$ cat src/rtl/pipe_drain_fifo.sv
// -----------------------------------------------------------------------------
// pipe_drain_fifo
//
// Elastic capture buffer that sits after the free-running arithmetic pipelines.
// The upstream pipelines cannot stall, so every valid result is captured when
// there is room for it. Results leave through a valid/ready handshake.
// almost_full gives issue logic an early warning so it can stop launching
// operations. overflow is a sticky flag that records a result lost to a full
// buffer.
//
// Ports:
//   clk           clock, all state updates on the rising edge
//   rst_n         asynchronous active-low reset
//   in_valid      pipeline result valid this cycle (no backpressure)
//   in_data       pipeline result word
//   out_valid     head entry available
//   out_ready     consumer takes the head entry this cycle
//   out_data      head entry
//   almost_full   occupancy >= DEPTH - AFULL_MARGIN
//   count         current occupancy, 0..DEPTH
//   overflow      sticky, a result was dropped
//   clr_overflow  synchronous clear of overflow (a drop in the same cycle wins)
// -----------------------------------------------------------------------------
module pipe_drain_fifo #(
    parameter int WIDTH        = 32,
    parameter int DEPTH        = 4,
    parameter int AFULL_MARGIN = 2
) (
    input  logic                     clk,
    input  logic                     rst_n,
    input  logic                     in_valid,
    input  logic [WIDTH-1:0]         in_data,
    output logic                     out_valid,
    input  logic                     out_ready,
    output logic [WIDTH-1:0]         out_data,
    output logic                     almost_full,
    output logic [$clog2(DEPTH):0]   count,
    output logic                     overflow,
    input  logic                     clr_overflow
);

    localparam int PW       = $clog2(DEPTH);
    localparam int CW       = PW + 1;
    localparam int AF_LEVEL = DEPTH - AFULL_MARGIN;

    logic [WIDTH-1:0] mem_q [DEPTH];
    logic [PW-1:0]    wr_ptr_q, wr_ptr_d;
    logic [PW-1:0]    rd_ptr_q, rd_ptr_d;
    logic [CW-1:0]    count_q,  count_d;
    logic             overflow_q, overflow_d;

    logic push;
    logic pop;
    logic drop;

    // A full buffer can still accept a word when the head leaves in the same
    // cycle, because the slot being read is the one the write pointer targets.
    assign pop  = (count_q != '0) && out_ready;
    assign push = in_valid && ((count_q < CW'(DEPTH)) || pop);
    assign drop = in_valid && !push;

    always_comb begin
        // NOTE: every signal driven here gets a default first, so no path can
        // leave it unassigned and infer a latch.
        wr_ptr_d   = wr_ptr_q;
        rd_ptr_d   = rd_ptr_q;
        count_d    = count_q;
        overflow_d = overflow_q;

        // DEPTH is a power of two, so the pointers wrap naturally.
        if (push) wr_ptr_d = wr_ptr_q + PW'(1);
        if (pop)  rd_ptr_d = rd_ptr_q + PW'(1);

        case ({push, pop})
            2'b10:   count_d = count_q + CW'(1);
            2'b01:   count_d = count_q - CW'(1);
            default: count_d = count_q;
        endcase

        // Set has priority over clear, so a drop is never hidden by a clear.
        if (drop)              overflow_d = 1'b1;
        else if (clr_overflow) overflow_d = 1'b0;
    end

    // NOTE: state uses non-blocking assignments so every register samples
    // the values from before the edge, whatever order the statements run in.
    always_ff @(posedge clk or negedge rst_n) begin
        if (!rst_n) begin
            wr_ptr_q   <= '0;
            rd_ptr_q   <= '0;
            count_q    <= '0;
            overflow_q <= 1'b0;
        end else begin
            wr_ptr_q   <= wr_ptr_d;
            rd_ptr_q   <= rd_ptr_d;
            count_q    <= count_d;
            overflow_q <= overflow_d;
        end
    end

    // NOTE: the storage array is reset on purpose. After a reset out_data must
    // read zero and must not show stale words. That costs a reset on each
    // storage flop, which is acceptable at this depth.
    always_ff @(posedge clk or negedge rst_n) begin
        if (!rst_n) begin
            for (int i = 0; i < DEPTH; i++) mem_q[i] <= '0;
        end else if (push) begin
            mem_q[wr_ptr_q] <= in_data;
        end
    end

    // All outputs come from registers. No path runs from in_* to the outputs,
    // so a word written into an empty buffer shows up one cycle later.
    assign out_valid   = (count_q != '0);
    assign out_data    = mem_q[rd_ptr_q];
    assign count       = count_q;
    assign almost_full = (count_q >= CW'(AF_LEVEL));
    assign overflow    = overflow_q;

endmodule

$ cat config.mk
export PLATFORM = asap7
export DESIGN_NAME = pipe_drain_fifo
export DESIGN_NICKNAME = d
export VERILOG_FILES = /design/src/rtl/pipe_drain_fifo.sv
export SDC_FILE = /design/constraint.sdc
export NUM_CORES = 1
export LEC_CHECK = 0
export CAP_MARGIN = 20
export CORE_ASPECT_RATIO = 1.2
export CORE_MARGIN = 2
export CORE_UTILIZATION = 45
export CORNER = TC
export DETAILED_ROUTE_END_ITERATION = 12
export DONT_BUFFER_PORTS = 1
export MAX_ROUTING_LAYER = M5
export PLACE_DENSITY = 0.62
export SLEW_MARGIN = 20
export SYNTH_ARGS = -nofsm -noshare
export SYNTH_HDL_FRONTEND = slang
export SYNTH_SLANG_ARGS = --single-unit
$ cat constraint.sdc
# times in ps, capacitances in fF
create_clock -name clk -period 254 [get_ports clk]
set_input_delay 38.1 -clock clk [delete_from_list [all_inputs] [get_ports clk]]
set_output_delay 38.1 -clock clk [all_outputs]
set_load 1 [all_outputs]
Yosys cells after proc, flatten, opt, wreduce, memory -nomap -nowiden
Cells that the tools add are included.

storage, ports and cells
  input port bits = 37
  logic and storage cells = 39
  register bits after elaboration = 136

cells by class
  bitwise logic cells = 2
  mux-type cells = 9
  order comparisons = 5
  eq/ne operators = 2
  $add $sub $neg = 4
  reduce and logical (&&, ||, !) cells = 9

operators by type and width
  kind                                                                                  count
  128-bit bitwise mux                                                                   1
  32-bit two-way mux                                                                    3
  32-bit binary-select mux with 2-bit select                                            1
  32-bit demux with 2-bit select                                                        1
  3-bit greater-or-equal comparator (second input constant)                             2
  2-bit inverter with 3-bit output                                                      2
  3-bit case mux with 2 select lines                                                    1
  2-bit by 1-bit adder with 2-bit output (second input constant)                        2
  1-bit logical AND                                                                     4
  2-bit nonzero test                                                                    2
  3-bit by 1-bit adder with 3-bit output (second input constant)                        1
  3-bit by 2-bit greater-or-equal comparator with 1-bit output (second input constant)  1
  3-bit by 1-bit less-than comparator with 1-bit output (second input constant)         1
  3-bit less-than comparator (second input constant)                                    1
  3-bit nonzero test                                                                    1
  3-bit by 1-bit subtractor with 3-bit output (second input constant)                   1
  2-bit by 1-bit equality test with 1-bit output (second input constant)                1
  2-bit equality test (second input constant)                                           1
  1-bit two-way mux                                                                     2
  1-bit logical NOT                                                                     1
  1-bit logical OR                                                                      1

Longest topological paths before layout
Gate-level depths: netlist of the first run.

  depth in word-level cells = 7
  gate-level depth with buffers = 7

Worst setup path after synthesis of the first run
Ideal clock, no wire load.

  kind = reg2out
  from = register rd_ptr_q[0]
  to = output port out_data[0]
  arrival = 207.2 ps
  setup slack = 8.7 ps
  cell stages (with the launch flop) = 7
  required time = 215.9 ps
  cell sequence = DFFASRHQNx1 BUFx2 BUFx2 INVx2 BUFx3 OAI21x1 AO21x1

between the ends
  word-level cells in the longest chain between the ends = 4

RTL lines
  element                                                 line  source
  start: declaration                                      48    logic [PW-1:0] rd_ptr_q, rd_ptr_d;
  start signal: assignment                                95    rd_ptr_q <= rd_ptr_d;
  2-bit inverter with 3-bit output (not written as such)  115   assign out_data = mem_q[rd_ptr_q];
  32-bit binary-select mux with 2-bit select              115
  32-bit two-way mux (not written as such) (2 in a row)   115
  end: declaration                                        35    output logic [WIDTH-1:0] out_data,

No other way between the ends. The select of a mux whose other input is x is not followed.

Worst setup path in the final report of the first run
  from = register rd_ptr_q[0]
  to = output port out_data[9]

Same word-level chain as after synthesis.

==> results.txt, run 1 <==
Via count: 7,107
M2 wire length: 825 um
CTS tree: done
Die Span Y: 20.5 um
Die X: 17.8 um
Clock Sinks: 136
First-pass GRT wire length: 3.56 mm
GRT overflow: 0
M3 wire length: 1.17 mm
Ant. Diodes: 0
GRT Resource Usage Total: 0.0975
Fmax achieved: 3.13 GHz
Layout cell share with drive strength beyond 1: 0.333
Final Max Slew Viols: 0
Flops & latches, synth: 136
Main flop type after synthesis: DFFASRHQNx1
Largest net degree at the start of global routing: 137
Async SR Flop Fraction: 1.00
Synthesized instance count: 681
Non-Filler Instances: 1,091
Worst EP arrival: 281 ps
FP Rows: 60
CP Class: flip-flop to output port
Critical path launch point type: flip-flop
WHS: 4.32 ps
Initial core utilization: 0.461
Routed Antenna Nets: 0
Max_slew headroom: 0.535
RSZ-0062 raised after global routing: true
Layout area overhead: 23.4%
Hold Violations, Final: 0
Static leakage: 83.9 nW
Io pins: 75
Highest Signal Layer: M5
Vias per inst: 6.51
Dpl hpwl: 1.30 mm
WL final: 2.26 mm
Yosys warnings: 1
CTS buffer count: 17
Critical path capture point type: output port
Hold Path Class: input port to async pin
Failing checks: negative setup slack
Maximum vdd drop: 7.16 mV
# port buffers: 0
Placed Cells: 904
Clk Latency, worst-skew pair: 83 ps
P per Cell Area: 27,900 nW/um^2
Number of max-cap violations: 0
Synth unique cells: 28
CTS root buf: BUFx4
Most frequent cells in the layout: 146 x BUFx2, 136 x DFFASRHQNx1, 136 x TIEHIx1
Residual DRC: 0
Number of global-route vias before repair: 6,964
Final worst-path cycle share: 1.26
First-pass iteration count of the detailed router: 4
Sequential share of the synthesized area: 0.503
Crit-path max FO: 7
# setup viols final: 32
Outcome: finished, violations left
DIE AREA: 365 sq um
Power Total: 3.53 mW
Final Critical Period: 319 ps
Core area: 222 sq um
Reg2Reg Depth: 6
M4 Wirelength: 194 um
Most common cell after layout, fill and taps aside: BUFx2
H-tree depth: 4
Worst Slack Setup Final: -65.4 ps
CP required: 216 ps
Placer Congestion: 0.613
Clk_skew: 5.42 ps
Nets: 999
Syn_area_per_cell: 0.151 sq um
Synth Cell Area: 103 sq um
DR WL/cell: 2.07 um
Worst Tran Pin Value: 149 ps
Clk buf depth: 2
Initial DRC count: 165
Final core occ: 0.569
Reg clk slew, reported paths: 14 ps
## final timing paths
check | from | end | slack (ps)
setup / recovery | rd_ptr_q[0] | out_data[9] | -65
hold / removal | rst_n | mem_q[47] | 4
setup reg to reg | count[2] | mem_q[56] | 7
hold reg to reg | mem_q[65] | mem_q[65] | 75
max in group asynchronous | rst_n | mem_q[104] | 116
min in group clk | in_data[19] | mem_q[83] | 5
## power by group
part / leakage (nW) / internal (mW) / switching [mW] / total [mW]
registers: 23.6 / 1.09 / 0.259 / 1.35
clock network: 6.78 / 0.348 / 0.244 / 0.592
logic: 53.5 / 0.882 / 0.705 / 1.59
total: 83.9 / 2.32 / 1.21 / 3.53
## routing by layer
layer / global-route usage / up-vias
M1: - / 2666
M2: 0.160 / 3986
M3: 0.158 / 389
M4: 0.0213 / 66
M5: 0.0240 / 0
M6: - / 0
M7: - / -
## layout make-up
| type | count | area [sq um] |
|---|---|---|
| Tap cell | 120 | 3.50 |
| Sequential cell | 136 | 51.6 |
| Clock inverter | 6 | 0.510 |
| Tie cell | 136 | 5.95 |
| Multi-Input combinational cell | 448 | 42.5 |
| Timing Repair Buffer | 180 | 16.4 |
| Clock buffer | 22 | 4.20 |
| Fill cell | 1159 | 95.7 |
| Inverter | 43 | 1.97 |
## Yosys cell counts, types with 2 or more instances
master	count	area share
DFFASRHQNx1	136	0.50
NOR2x1	131	0.11
AO21x1	124	0.11
INVx1	41	0.017
AO21x2	39	0.039
NAND2x1	33	0.028
OAI21x1	33	0.038
OR2x2	33	0.028
OA211x2	32	0.036
BUFx2	18	0.013
BUFx3	17	0.015
BUFx12f	12	0.031
AND3x1	8	0.0068
BUFx6f	5	0.0071
AOI21x1	4	0.0046
INVx2	2	0.0011
OA21x2	2	0.0020
## per-stage QoR
stage          worst slack, ps  cell area, sq um  setup TNS, ps
2_1_floorplan             8.65               108              0
3_3_place_gp              17.4               108              0
5_1_grt                  -77.9               127          -2375
4_1_cts                  -67.7               125          -2040
3_5_place_dp              14.3               108              0
6_report                 -65.4               127          -1982
## state kept, by name (all words and copies together) (netlist names)
signal    cells
count         3
mem_q       128
wr_ptr_q      2
overflow      1
rd_ptr_q      2
## cell families (layout without fill, tap and decap cells)
logic type | count (synthesis) | in the layout | synth area share
AOI/OAI and AO/OA | 237 | 237 | 0.230
and+or+nand+nor | 209 | 209 | 0.179
DFF | 136 | 136 | 0.503
buffers and inverters | 96 | 251 | 0.0849
xor gates and xnor gates | 2 | 2 | 0.00327
other | 1 | 136 | 0.000427
## repair_timing
action | 4_1_cts | 5_1_grt
setup buffers | 4 | 2
hold buffers | 143 | 3
cloned | 6 | 0
hold endpoints to repair | 272 | 60
pin swaps | 1 | 1
setup endpoints to repair | 33 | 45
## critical path: stages, from the launching register on
cell and delay [ps]:
DFFASRHQNx1 59, BUFx3 25, BUFx12f 22, BUFx12f 19, NAND2x1 9, OA211x2 36, AO21x1 25
Note: power is estimated with default switching activity, not from simulation.
==> inputs of run 2 (changes only) <==
CORE_UTILIZATION = 29   (was 45)
PLACE_DENSITY = 0.45   (was 0.62)
==> run 2 against run 1 <==
The run still ends with negative setup slack unresolved; clock skew is 0.25 ps lower; largest cell class unchanged; via count is 5.4% lower; critical path type unchanged; design area is 0.48% lower; global-route usage is 2.6 points lower; worst setup slack worse by 1.5 ps; critical path depth is 1 lower; combinational power is 5% lower.
==> results.txt, run 2 (synthesis gave the netlist of run 1 again) <==
Worst Path Buf+Inv: 2 (-1)
Setup TNS Final: -1960 ps (+22.3 ps)
Critical path launch point type: flip-flop
Fillers: 1,749 (+51%)
CTS buffer count: 17 (unchanged)
Number of max-cap violations: 0 (unchanged)
Clk Latency, worst-skew pair: 85 ps (+2 ps)
CTS tree: done
Hold Path Class: input port to flip-flop
Fmax achieved: 3.12 GHz (-0.46%)
M3 Use GR: 0.106 (-0.0518)
# setup viols final: 32 (unchanged)
M2 usage: 0.127 (-0.0327)
Static leakage: 83.3 nW (-0.73%)
Clk buf depth: 2 (unchanged)
Core area: 346 sq um (+56%)
Die X: 21.2 um (+19%)
Final Instance Area: 126 sq um (-0.48%)
WL final: 2.34 mm (+3.5%)
RSZ-0062 raised after global routing: true
Worst Tran Pin Value: 225 ps (+76.1 ps)
Dpl hpwl: 1.45 mm (+11%)
P per Cell Area: 27,900 nW/um^2 (about the same)
Placed cell area: 110 sq um (+1.9%)
Clk_skew: 5.17 ps (-0.253 ps)
First-pass GRT wire length: 3.57 mm (+0.34%)
Outcome: finished, violations left
Routed Antenna Nets: 0 (unchanged)
Initial core utilization: 0.297 (-0.165)
Layout cell share with drive strength beyond 1: 0.319 (-0.0137)
Busiest grt layer: M2
Clock Sinks: 136 (unchanged)
Final Max Slew Viols: 0 (unchanged)
Placer Congestion: 0.565 (-7.7%)
Cell family with most CP delay: flip-flops
CTS root buf: BUFx4
FP Rows: 75 (+25%)
Residual DRC: 0 (unchanged)
Io pins: 75 (unchanged)
Vias per inst: 6.09 (-6.5%)
Crit-path max FO: 16 (+9)
DR WL/cell: 2.12 um (+2.3%)
Power Total: 3.51 mW (-0.45%)
Number of flip-flops in the largest register: 128 (unchanged)
DIE AREA: 521 sq um (+43%)
M4 usage: 0.0168 (-0.00457)
Reg clk slew, reported paths: 16 ps (about the same)
Layout area overhead: 22.8%
Largest net degree at the start of global routing: 90 (-34%)
First-pass iteration count of the detailed router: 4 (unchanged)
Number of global-route vias before repair: 6,310 (-9.4%)
Ant. Diodes: 0 (unchanged)
Initial DRC count: 132 (-20%)
Maximum vdd drop: 5.28 mV (-26%)
Via count: 6,721 (-5.4%)
Master of the slowest instance on the critical path: DFFASRHQNx1
Max_slew headroom: 0.297 (-0.238)
CP required: 216 ps (about the same)
GRT overflow: 0 (unchanged)
Nets: 977 (-2.2%)
Slowest stage delay, CP: 63 ps (+4 ps)
Worst Slack Setup Final: -66.9 ps (-1.47 ps)
GRT Resource Usage Total: 0.0713 (-0.0262)
Register cell area after layout: 51.6 sq um (unchanged)
H-tree depth: 4 (unchanged)
Most flops, register: mem_q
CP Cell Sequence: BUFx6f -> BUFx12f -> NAND2x1 -> OA211x2 -> AO21x1
# port buffers: 0 (unchanged)
Die Span Y: 24.6 um (+20%)
CP Class: flip-flop to output port
Most frequent cells in the layout: 136 x DFFASRHQNx1, 136 x TIEHIx1, 131 x NOR2x1
Area of the multi-input gates: 42.4 sq um (-0.24%)
Final worst-path cycle share: 1.26 (+0.00580)
Hold Violations, Final: 0 (unchanged)
Failing checks: negative setup slack
Worst EP arrival: 283 ps (about the same)
Final Critical Period: 321 ps (+1.47 ps)
Critical path capture point type: output port
[run 2: cell count changes in the layout (fill, tap and decap cells not counted), moves of 2 or more]
cell and change:
BUFx2 -30, NAND2x2 -2, BUFx4f -4, BUFx12f -4, BUFx6f +15, BUFx3 +4, NAND2x1 +2
[run 2: where the power goes]
part	internal, mW	switching (mW)
clock network	0.393	0.266
logic	0.833	0.682
registers	1.09	0.248
total	2.32	1.20
[run 2: repair_timing]
item / CTS / global route
setup buffers: 2 / 5
hold endpoints to repair: 272 / 1
hold buffers: 116 / 1
gates cloned: 0 / 2
pin swaps: 1 / 1
setup endpoints to repair: 33 / 36
[run 2: through the flow]
step           hold slack [ps]  std cells  worst slack [ps]  utilization
2_1_floorplan             16.9        816              8.65            -
3_3_place_gp              25.4        945              16.6        0.318
3_5_place_dp              24.7        945              15.9        0.318
4_1_cts                  0.625       1095             -71.3        0.361
5_1_grt                   1.28       1103             -80.7        0.364
6_report                  6.41       1103             -66.9        0.364
[run 2: final cells by class]
class / instances / share of cell area
Tap cell: 150 / 0.0347
Clock inverter: 8 / 0.00533
Inverter: 43 / 0.0157
Sequential cell: 136 / 0.409
Multi-Input combinational cell: 448 / 0.336
Clock buffer: 24 / 0.0374
Tie cell: 136 / 0.0472
Timing Repair Buffer: 158 / 0.114
[run 2: tightest hold or removal path, delay by kind of cell]
| kind | cells | cell delay, ps |
|---|---|---|
| buffers and inverters | 1 | 18 |
| AOI/OAI and AO/OA | 2 | 28 |
| and+or+nand+nor | 1 | 21 |
[run 2: routing by layer]
layer / vias to the layer above / routed length [um]
M1: 2626 / -
M2: 3842 / 1040
M3: 200 / 1110
M4: 53 / 119
M5: 0 / 63
M6: 0 / 0
M7: - / 0
[run 2: final timing paths]
path / start / to / slack [ps] / cells after the start
max reg2reg: count[2] / mem_q[47] / 11 / 6
max: rd_ptr_q[0] / out_data[12] / -67 / 5
max in group asynchronous: rst_n / mem_q[22] / 91 / 5
min in group asynchronous: rst_n / mem_q[121] / 8 / 4
min reg2reg: mem_q[68] / mem_q[68] / 75 / 2
min: in_valid / count[0] / 6 / 4
==> inputs of run 3 (changes only) <==
TNS_END_PERCENT = 20   (was not set)
==> run 3 against run 2 <==
Design area is 0.98% lower; critical path depth stayed put; critical endpoint is now out_data[18]; first-iteration DRC count is 0.76% lower; sequential cell count stayed put; non-clock buffer count is 8 lower; total power is 0.98% lower; cell count is 0.73% lower; clock power hardly changed; via count is 0.89% lower; combinational power hardly changed; register-to-register slack worse by 3 ps; count of clock-buffer cells in the layout stayed put; the run still ends with negative setup slack unresolved.
==> results.txt, run 3 (synthesis gave the netlist of run 1 again) <==
First-pass GRT wire length: 3.57 mm (-0.20%)
Final Max Slew Viols: 0 (unchanged)
Most frequent cells in the layout: 136 x DFFASRHQNx1, 136 x TIEHIx1, 131 x NOR2x1
Worst EP arrival: 281 ps (about the same)
Worst Tran Pin Value: 226 ps (+1.39 ps)
Largest net degree at the start of global routing: 90 (unchanged)
Worst Slack Setup Final: -65.5 ps (+1.41 ps)
Io pins: 75 (unchanged)
Critical path capture point type: output port
Setup TNS Final: -1971 ps (-11.0 ps)
Final Critical Period: 319 ps (-1.41 ps)
Die Span Y: 24.6 um (unchanged)
CP Class: flip-flop to output port
M3 wire length: 1.10 mm (-1.1%)
Layout area overhead: 21.6%
Core area: 346 sq um (unchanged)
Reg clk slew, reported paths: 16 ps (about the same)
Layout cell share with drive strength beyond 1: 0.310 (-0.00894)
Initial DRC count: 131 (-0.76%)
Power Total: 3.48 mW (-0.98%)
M2 wire length: 1.03 mm (-0.67%)
First-pass iteration count of the detailed router: 4 (unchanged)
Static leakage: 81.2 nW (-2.5%)
FP Rows: 75 (unchanged)
Critical path launch point type: flip-flop
CTS root buf: BUFx4
Placed Cells: 945 (unchanged)
CP required: 216 ps (about the same)
Number of global-route vias before repair: 6,300 (-0.16%)
CTS buffer count: 17 (unchanged)
Final worst-path cycle share: 1.26 (-0.00553)
Residual DRC: 0 (unchanged)
Register cell area after layout: 51.6 sq um (unchanged)
WL final: 2.31 mm (-1.2%)
Number of flip-flops in the largest register: 128 (unchanged)
CTS tree: done
Hold Path Class: input port to flip-flop
Fmax achieved: 3.13 GHz (+0.44%)
Routed Antenna Nets: 0 (unchanged)
P per Cell Area: 27,900 nW/um^2 (about the same)
Nets: 969 (-0.82%)
M4 Wirelength: 109 um (-8.4%)
GRT Resource Usage Total: 0.0712 (-0.000101)
Most flops, register: mem_q
DIE AREA: 521 sq um (unchanged)
Initial core utilization: 0.297 (unchanged)
Dpl hpwl: 1.45 mm (unchanged)
Non-Filler Instances: 1,095 (-0.73%)
Area of the multi-input gates: 42.3 sq um (-0.14%)
Number of max-cap violations: 0 (unchanged)
Clk buf depth: 2 (unchanged)
Crit path from: rd_ptr_q[0]
Final core occ: 0.361 (-0.00359)
Fillers: 1,748 (-0.057%)
Via count: 6,661 (-0.89%)
Clk_skew: 5.14 ps (-0.0270 ps)
Failing checks: negative setup slack
# port buffers: 0 (unchanged)
Hold_sp: in_valid
# setup viols final: 33 (+3.1%)
Outcome: finished, violations left
Placer Congestion: 0.565 (unchanged)
H-tree depth: 4 (unchanged)
RSZ-0062 raised after global routing: true
Crit-path max FO: 9 (-7)
Hold Violations, Final: 0 (unchanged)
Vias per inst: 6.08 (-0.17%)
DR WL/cell: 2.11 um (-0.43%)
Maximum vdd drop: 5.24 mV (-0.83%)
Clock Sinks: 136 (unchanged)
Max_slew headroom: 0.292 (-0.00433)
Clk Latency, worst-skew pair: 85 ps (about the same)
GRT overflow: 0 (unchanged)
Ant. Diodes: 0 (unchanged)
Worst r2r src: count[2]
Die X: 21.2 um (unchanged)
## run 3: final timing paths
| kind | endpoint | slack [ps] | cells past startpoint |
|---|---|---|---|
| setup / recovery | out_data[18] | -65 | 5 |
| hold / removal | count[0] | 6 | 4 |
| setup reg to reg | mem_q[47] | 9 | 6 |
| hold reg to reg | mem_q[68] | 75 | 2 |
| max in group asynchronous | mem_q[22] | 91 | 5 |
| min in group asynchronous | mem_q[121] | 9 | 4 |
## run 3: worst max-delay path, stage by stage (launching register included)
cell and delay [ps]:
DFFASRHQNx1 62, BUFx6f 30, BUFx6f 26, NAND2x1 10
OA211x2 35, AO21x1 28
## run 3: what timing repair did
action,4_1_cts,5_1_grt
setup endpoints to repair,33,34
hold buffers,116,1
hold endpoints to repair,272,1
setup buffers,1,0
## run 3: per-layer routing
layer	GRT usage	vias to the layer above	part of all wire
M7	-	-	0
M6	-	0	0
M5	0.0172	0	0.028
M4	0.0168	53	0.047
M3	0.106	182	0.48
M2	0.127	3816	0.45
M1	-	2610	-
## run 3: power by group
group / switching, mW / internal [mW] / leakage [nW]
sequential: 0.247 / 1.09 / 23.6
clock: 0.265 / 0.393 / 7.74
combinational: 0.673 / 0.809 / 49.8
## run 3: final cells by class
class	count	share of cell area
Clock inverter	8	0.00538
Timing Repair Buffer	150	0.106
Multi-Input combinational cell	448	0.339
Tap cell	150	0.0351
Sequential cell	136	0.413
Inverter	43	0.0153
Clock buffer	24	0.0378
Tie cell	136	0.0477
## run 3: through the flow
step                hold WS [ps]  worst slack (ps)  cell area [sq um]
detailed placement          24.7              15.9                110
finish                      6.35             -65.5                125
global route                1.28             -80.9                125
CTS                        0.625             -71.3                124
global placement            25.4              16.6                110
floorplan                   16.9              8.65                108
